**config.mk**
```make
export PLATFORM = ihp-sg13g2
export DESIGN_NAME = debounce_scheduler
export DESIGN_NICKNAME = d
export VERILOG_FILES = /design/src/rtl/debounce_scheduler.sv
export SDC_FILE = /design/constraint.sdc
export NUM_CORES = 1
export LEC_CHECK = 0
export ABC_AREA = 1
export BUFFER_PORTS_ARGS = -buffer_cell sg13g2_buf_1
export CAP_MARGIN = 20
export CORE_MARGIN = 20
export CORE_UTILIZATION = 59
export CTS_CLUSTER_SIZE = 4
export DETAILED_ROUTE_END_ITERATION = 10
export GPL_TIMING_DRIVEN = 0
export MAX_ROUTING_LAYER = Metal4
export PLACE_DENSITY_LB_ADDON = 0.15
export SLEW_MARGIN = 20
export SYNTH_ARGS = -nofsm -noshare
export SYNTH_HDL_FRONTEND = slang
export SYNTH_SLANG_ARGS = --single-unit
```
**constraint.sdc**
```tcl
create_clock -name i_clk -period 1.63 [get_ports i_clk]
set_input_delay 0.489 -clock i_clk [delete_from_list [all_inputs] [get_ports i_clk]]
set_output_delay 0.489 -clock i_clk [all_outputs]
set_load 0.005 [all_outputs]
```
**src/rtl/debounce_scheduler.sv**
```systemverilog
// Debounces N_KEYS raw key inputs using one shared delay counter.
// A round-robin arbiter grants the counter to one key at a time.
//   state    | meaning
//   ST_IDLE  | no key granted; arbitrate among pending keys
//   ST_WAIT  | counting DELAY cycles; a level change on the key aborts
//   ST_CHECK | one-cycle re-check; commit stable level and press pulse
module debounce_scheduler #(
    parameter int N_KEYS = 4,
    parameter int DELAY  = 1_500_000,
    parameter int CNT_W  = 21,
    parameter int IDX_W  = 2
) (
    input  logic              i_clk,
    input  logic              i_rst_n,
    input  logic [N_KEYS-1:0] i_sw,
    output logic [N_KEYS-1:0] o_stable,
    output logic [N_KEYS-1:0] o_one_shot,
    output logic              o_busy,
    output logic [IDX_W-1:0]  o_active_key
);

    typedef enum logic [1:0] {
        ST_IDLE  = 2'd0,
        ST_WAIT  = 2'd1,
        ST_CHECK = 2'd2
    } state_t;

    state_t              r_state;
    state_t              w_state_nxt;
    logic [N_KEYS-1:0]   r_sync1;
    logic [N_KEYS-1:0]   r_sync2;
    logic [N_KEYS-1:0]   r_stable;
    logic [N_KEYS-1:0]   r_one_shot;
    logic [IDX_W-1:0]    r_idx;
    logic [IDX_W-1:0]    r_rr_ptr;
    logic [CNT_W-1:0]    r_cnt;
    logic                r_sample;

    logic [N_KEYS-1:0]   w_pending;
    logic                w_found;
    logic [IDX_W-1:0]    w_grant_idx;
    logic [IDX_W-1:0]    w_cand;
    logic                w_sw_cur;
    logic                w_glitch;
    logic                w_cnt_tc;
    logic [IDX_W-1:0]    w_next_ptr;

    always_ff @(posedge i_clk or negedge i_rst_n) begin
        if (!i_rst_n) begin
            r_sync1 <= '0;
            r_sync2 <= '0;
        end else begin
            r_sync1 <= i_sw;
            r_sync2 <= r_sync1;
        end
    end

    // A request is a level difference, so a key that returns to its stable level drops out
    assign w_pending  = r_sync2 ^ r_stable;
    assign w_sw_cur   = r_sync2[r_idx];
    assign w_glitch   = (w_sw_cur != r_sample);
    assign w_cnt_tc   = (r_cnt == CNT_W'(DELAY - 1));
    assign w_next_ptr = (r_idx == IDX_W'(N_KEYS - 1)) ? '0 : r_idx + IDX_W'(1);

    always_comb begin
        w_found     = 1'b0;
        w_grant_idx = '0;
        w_cand      = '0;
        for (int off = 0; off < N_KEYS; off++) begin
            w_cand = IDX_W'((int'(r_rr_ptr) + off) % N_KEYS);
            if (!w_found && w_pending[w_cand]) begin
                w_found     = 1'b1;
                w_grant_idx = w_cand;
            end
        end
    end

    always_ff @(posedge i_clk or negedge i_rst_n) begin
        if (!i_rst_n) begin
            r_state <= ST_IDLE;
        end else begin
            r_state <= w_state_nxt;
        end
    end

    always_comb begin
        w_state_nxt = r_state;
        case (r_state)
            ST_IDLE: begin
                if (w_found) begin
                    w_state_nxt = ST_WAIT;
                end
            end
            ST_WAIT: begin
                if (w_glitch) begin
                    w_state_nxt = ST_IDLE;
                end else if (w_cnt_tc) begin
                    w_state_nxt = ST_CHECK;
                end
            end
            ST_CHECK: begin
                w_state_nxt = ST_IDLE;
            end
            default: begin
                w_state_nxt = ST_IDLE;
            end
        endcase
    end

    always_ff @(posedge i_clk or negedge i_rst_n) begin
        if (!i_rst_n) begin
            r_idx      <= '0;
            r_rr_ptr   <= '0;
            r_cnt      <= '0;
            r_sample   <= 1'b0;
            r_stable   <= '0;
            r_one_shot <= '0;
        end else begin
            r_one_shot <= '0;
            case (r_state)
                ST_IDLE: begin
                    if (w_found) begin
                        r_idx    <= w_grant_idx;
                        r_sample <= r_sync2[w_grant_idx];
                        r_cnt    <= '0;
                    end
                end
                ST_WAIT: begin
                    r_cnt <= r_cnt + CNT_W'(1);
                    // Aborted keys also advance the pointer so a bouncing key cannot starve others
                    if (w_glitch) begin
                        r_rr_ptr <= w_next_ptr;
                    end
                end
                ST_CHECK: begin
                    if (!w_glitch) begin
                        r_stable[r_idx] <= r_sample;
                        if (r_sample) begin
                            r_one_shot[r_idx] <= 1'b1;
                        end
                    end
                    r_rr_ptr <= w_next_ptr;
                end
                default: begin
                    r_cnt <= '0;
                end
            endcase
        end
    end

    assign o_stable     = r_stable;
    assign o_one_shot   = r_one_shot;
    assign o_busy       = (r_state != ST_IDLE);
    assign o_active_key = r_idx;

endmodule

```
==> flow_summary.rst <==
.. list-table::
   :header-rows: 1

   * - Metric
     - Value
   * - Max frequency
     - 666 MHz
   * - CP max stage delay
     - 0.21 ns
   * - Die area
     - approximately 0.015 mm^2
   * - Arrival @ worst endpoint
     - about 1.6 ns
   * - Fin crit period
     - between 1.5 and 2 ns
   * - Starting utilization of the core area
     - between 60% and 70%
   * - Peak ir drop on the vdd network
     - ~0.0046 V
   * - Clock Path Buffers
     - 2
   * - Cell taking the most area after synthesis
     - dfrbpq_1
   * - Max-fanout violation count
     - 0
   * - Global-route wire length before repair
     - between 10000 and 15000 um
   * - H-tree depth
     - 3
   * - Count leader, synth
     - nand2_1
   * - Average vias per placed instance
     - about 5.7
   * - TritonCTS buffer count
     - 9
   * - Worst clock skew on the final layout
     - 0.00858 ns
   * - Slowest cell on the critical path
     - dfrbpq_1
   * - Area inside the core boundary
     - 0.00663 mm^2
   * - Syn_nets
     - between 200 and 300
   * - Overflow after GRT
     - 0
   * - Clock-pin slew reported for the worst setup and hold paths after clock tree synthesis
     - approximately 0.050 ns
   * - Run status
     - completed
   * - Share of synthesized area occupied by flip-flops and latches
     - roughly 52%
   * - Chip width
     - ~120 um
   * - Die height
     - around 120 um
   * - CTS Sinks
     - between 40 and 50
   * - Core Rows
     - 21
   * - Sequential cell area
     - approximately 0.0022 mm^2
   * - RSZ-0062 raised after global routing
     - no
   * - Total power
     - between 0.002 and 0.003 W
   * - Number of DRC markers in iteration 0
     - 73
   * - Port Buffers
     - 16
   * - Cell breakdown of the critical path
     - xnor2_1 > nand2_1 > nand2_1 > nand2_2 > nor3_2 > nand2b_1 > nand2_2 > inv_4 > buf_4 > buf_2 > o21ai_1
   * - Start point of the worst min-delay path
     - r_sync1[1]$_DFF_PN0_
   * - Maximum number of pins on one net before global-route repair
     - 9
   * - Average instance area after synthesis
     - 14.7 um^2
   * - HPWL Detailed
     - 5070 um
   * - Nets
     - 330
   * - Final period util
     - about 92%
   * - Final wirelength
     - 6590 um
   * - DR vias
     - around 1.9k
   * - Crit path kind
     - register to register
   * - Required time reported for the critical path endpoint
     - approximately 1.7 ns
   * - Layout Utilization
     - roughly 70%
   * - Capturing point of the worst reg2reg path
     - r_cnt[11]$_DFFE_PN0P_
   * - Count of nets left with antenna violations after detail routing
     - 0
   * - Share of synthesized area spent on multiplexers
     - 0%
   * - Top Family by Delay on Critical Path
     - simple AND/OR/NAND/NOR gates
   * - R2r startpoint
     - r_sync2[1]$_DFF_PN0_
   * - Leakage power figure
     - 150 nW
   * - Area share of xor/xnor cells in the synthesized design
     - under 10%
   * - Portion of synthesized cell area occupied by the leading cell type
     - 52.1%
   * - Least-Margin Pin Slew
     - roughly 0.32 ns
   * - Max_cap viols
     - 0
   * - Number of antenna violations at the first check in global routing
     - 0
   * - Source-to-sink clock delay at the later pin of the worst-skew pair
     - about 0.23 ns
   * - Capturing element of the worst setup path
     - r_cnt[11]$_DFFE_PN0P_
   * - Synthesized-area fraction occupied by ao, oa, aoi and oai cells
     - about 8.6%
   * - Multi-input logic area
     - approximately 0.0017 mm^2
   * - Worst-case setup slack after placement
     - -0.0309 ns
   * - Share of post-route cells with drive strength above 1
     - 9.51%
   * - Length of routed Metal3 wiring
     - slightly above 3000 um
   * - Synth unique cells
     - 26
   * - Most numerous cell types in the synthesized netlist
     - 62 x nand2_1, 44 x dfrbpq_1, 38 x inv_1
   * - Main synth FF type
     - dfrbpq_1
   * - Avg WL per Cell
     - about 20 um
   * - Antenna diodes
     - 0
   * - Root Driver
     - buf_4
   * - CTS Hold Buffers Added
     - 0
   * - Post-Synthesis Cell Area
     - between 0.004 and 0.005 mm^2
   * - Max-slew violation count
     - 0
   * - Count of warnings emitted by yosys
     - 1
   * - Flip-flop and latch count after synthesis
     - between 40 and 50
   * - PwrDens
     - ~650 mW/mm^2
   * - Routed length on Metal4
     - roughly 150 um
   * - Total routing resource utilization after global routing
     - approximately 8.5%
   * - Vias in the first global route
     - about 1.9k
   * - Simple-gate share of the synthesized area
     - 29.8%
   * - CP bufs+invs
     - 3
   * - Finished Layout Cells
     - 326
   * - Final GP Congestion
     - 0.601
   * - Kind of end point of the critical path
     - register
   * - Number of remaining DRC errors
     - 0
   * - Inst Count DP
     - between 300 and 400
   * - Dominant combinational cell family by area after synthesis
     - simple AND/OR/NAND/NOR gates
   * - Clock tree from TritonCTS
     - done
   * - Wl on Metal2
     - 3340 um
   * - Startpoint of the most critical setup path
     - r_sync2[1]$_DFF_PN0_
   * - Remaining max-slew budget at the tightest pin
     - 87.2%
   * - Relative area change from synthesis to final layout
     - 9.56%
   * - Tap cell instance count
     - 0
   * - Final setup vio count
     - 0
   * - FF-to-FF setup slack
     - between 0.1 and 0.15 ns
   * - Filler instances
     - around 330
   * - R2r worst-path depth
     - 11
   * - Count of TritonRoute iterations in the first routing pass
     - 4
   * - Num ports
     - 17
   * - Worst min-delay path category
     - register to register
   * - Count of mapped cells out of synthesis
     - 281
   * - Hold Violations, Final
     - 0
   * - PnR worst setup slack
     - roughly 0.13 ns
   * - Critical path launch point type
     - register
   * - Leading cell types by total area after synthesis
     - dfrbpq_1 52%, nand2_1 11%, nand3_1 6.1%, inv_1 5.0%, nor2_1 4.4%
   * - Hold WS
     - roughly 0.19 ns
   * - Worst Path Max Fanout
     - 8
   * - Cell count along the critical path
     - 11
   * - Top routing layer in use
     - Metal4
[sequential cells by signal, summed over array words and instances, names as in the netlist]
name          flops
r_state           2
r_sync2           4
o_stable          4
r_cnt            21
r_sample          1
o_active_key      2
r_sync1           4
o_one_shot        4
r_rr_ptr          2
[worst min path at each step]
| stage | end | slack [ns] | cells after the start |
|---|---|---|---|
| finish | r_sync2[1]$_DFF_PN0_ | 0.19 | 0 |
| global route | r_sync2[1]$_DFF_PN0_ | 0.19 | 0 |
| CTS | r_sync2[1]$_DFF_PN0_ | 0.19 | 0 |
| detailed placement | r_sync2[0]$_DFF_PN0_ | 0.19 | 0 |
| global placement | r_sync2[3]$_DFF_PN0_ | 0.18 | 0 |
| floorplan | r_sync2[0]$_DFF_PN0_ | 0.18 | 0 |
[layout by cell type (no fill, tap or decap), types with 3 or more instances in the layout]
master | netlist | routed
buf_4 | 2 | 11
dfrbpq_1 | 44 | 43
inv_1 | 38 | 42
nand2_2 | 5 | 6
buf_1 | 1 | 32
xnor2_1 | 6 | 6
nor2b_1 | 3 | 3
nand3_1 | 28 | 28
nor3_1 | 3 | 3
nor2_1 | 25 | 25
xor2_1 | 3 | 3
a21oi_1 | 11 | 11
nor2_2 | 7 | 7
a21o_1 | 5 | 5
nand4_1 | 4 | 4
o21ai_1 | 20 | 20
nand2_1 | 62 | 61
[metal layers]
metal	vias to the layer above	global-route usage, %
Metal5	-	-
Metal4	0	0
Metal3	33	10.2
Metal2	799	14.6
Metal1	1023	-
[power by group]
group / total [W] / internal [W] / switching, W
registers: 0.00169 / 0.00163 / 0.0000613
clock network: 0.000451 / 0.000210 / 0.000241
logic: 0.000787 / 0.000283 / 0.000505
total: 0.00293 / 0.00212 / 0.000807
[area by class of cell]
type	count	area share [%]
plain buffers	3	0.800
inverters	41	5.12
clock inverters	4	0.480
multi-input cells	193	38.0
clock buffers	9	2.88
flip-flops and latches	44	47.6
repair buffers	32	5.16
[cells by family (layout without fill, tap and decap cells)]
logic type             count (synthesis)  after routing
XOR/XNOR                               9              9
buffers and inverters                 44             89
AO/OA/AOI/OAI                         37             37
flip-flops                            44             44
AND/OR/NAND/NOR                      147            147
[stage by stage]
stage	TNS (ns)	instance area, um^2
finish	0	4530
global route	0	4530
CTS	0	4480
detailed placement	-0.119	4320
global placement	-5.80	4250
floorplan	0	4140
[what timing repair did]
item                                   4_1_cts  5_1_grt
endpoints found under the hold margin        0        0
setup endpoints to repair                    8       10
pin swaps                                    1        2
setup buffers                                1        6
gates resized for setup                      1        3
Power figures use the tool's default switching activity.
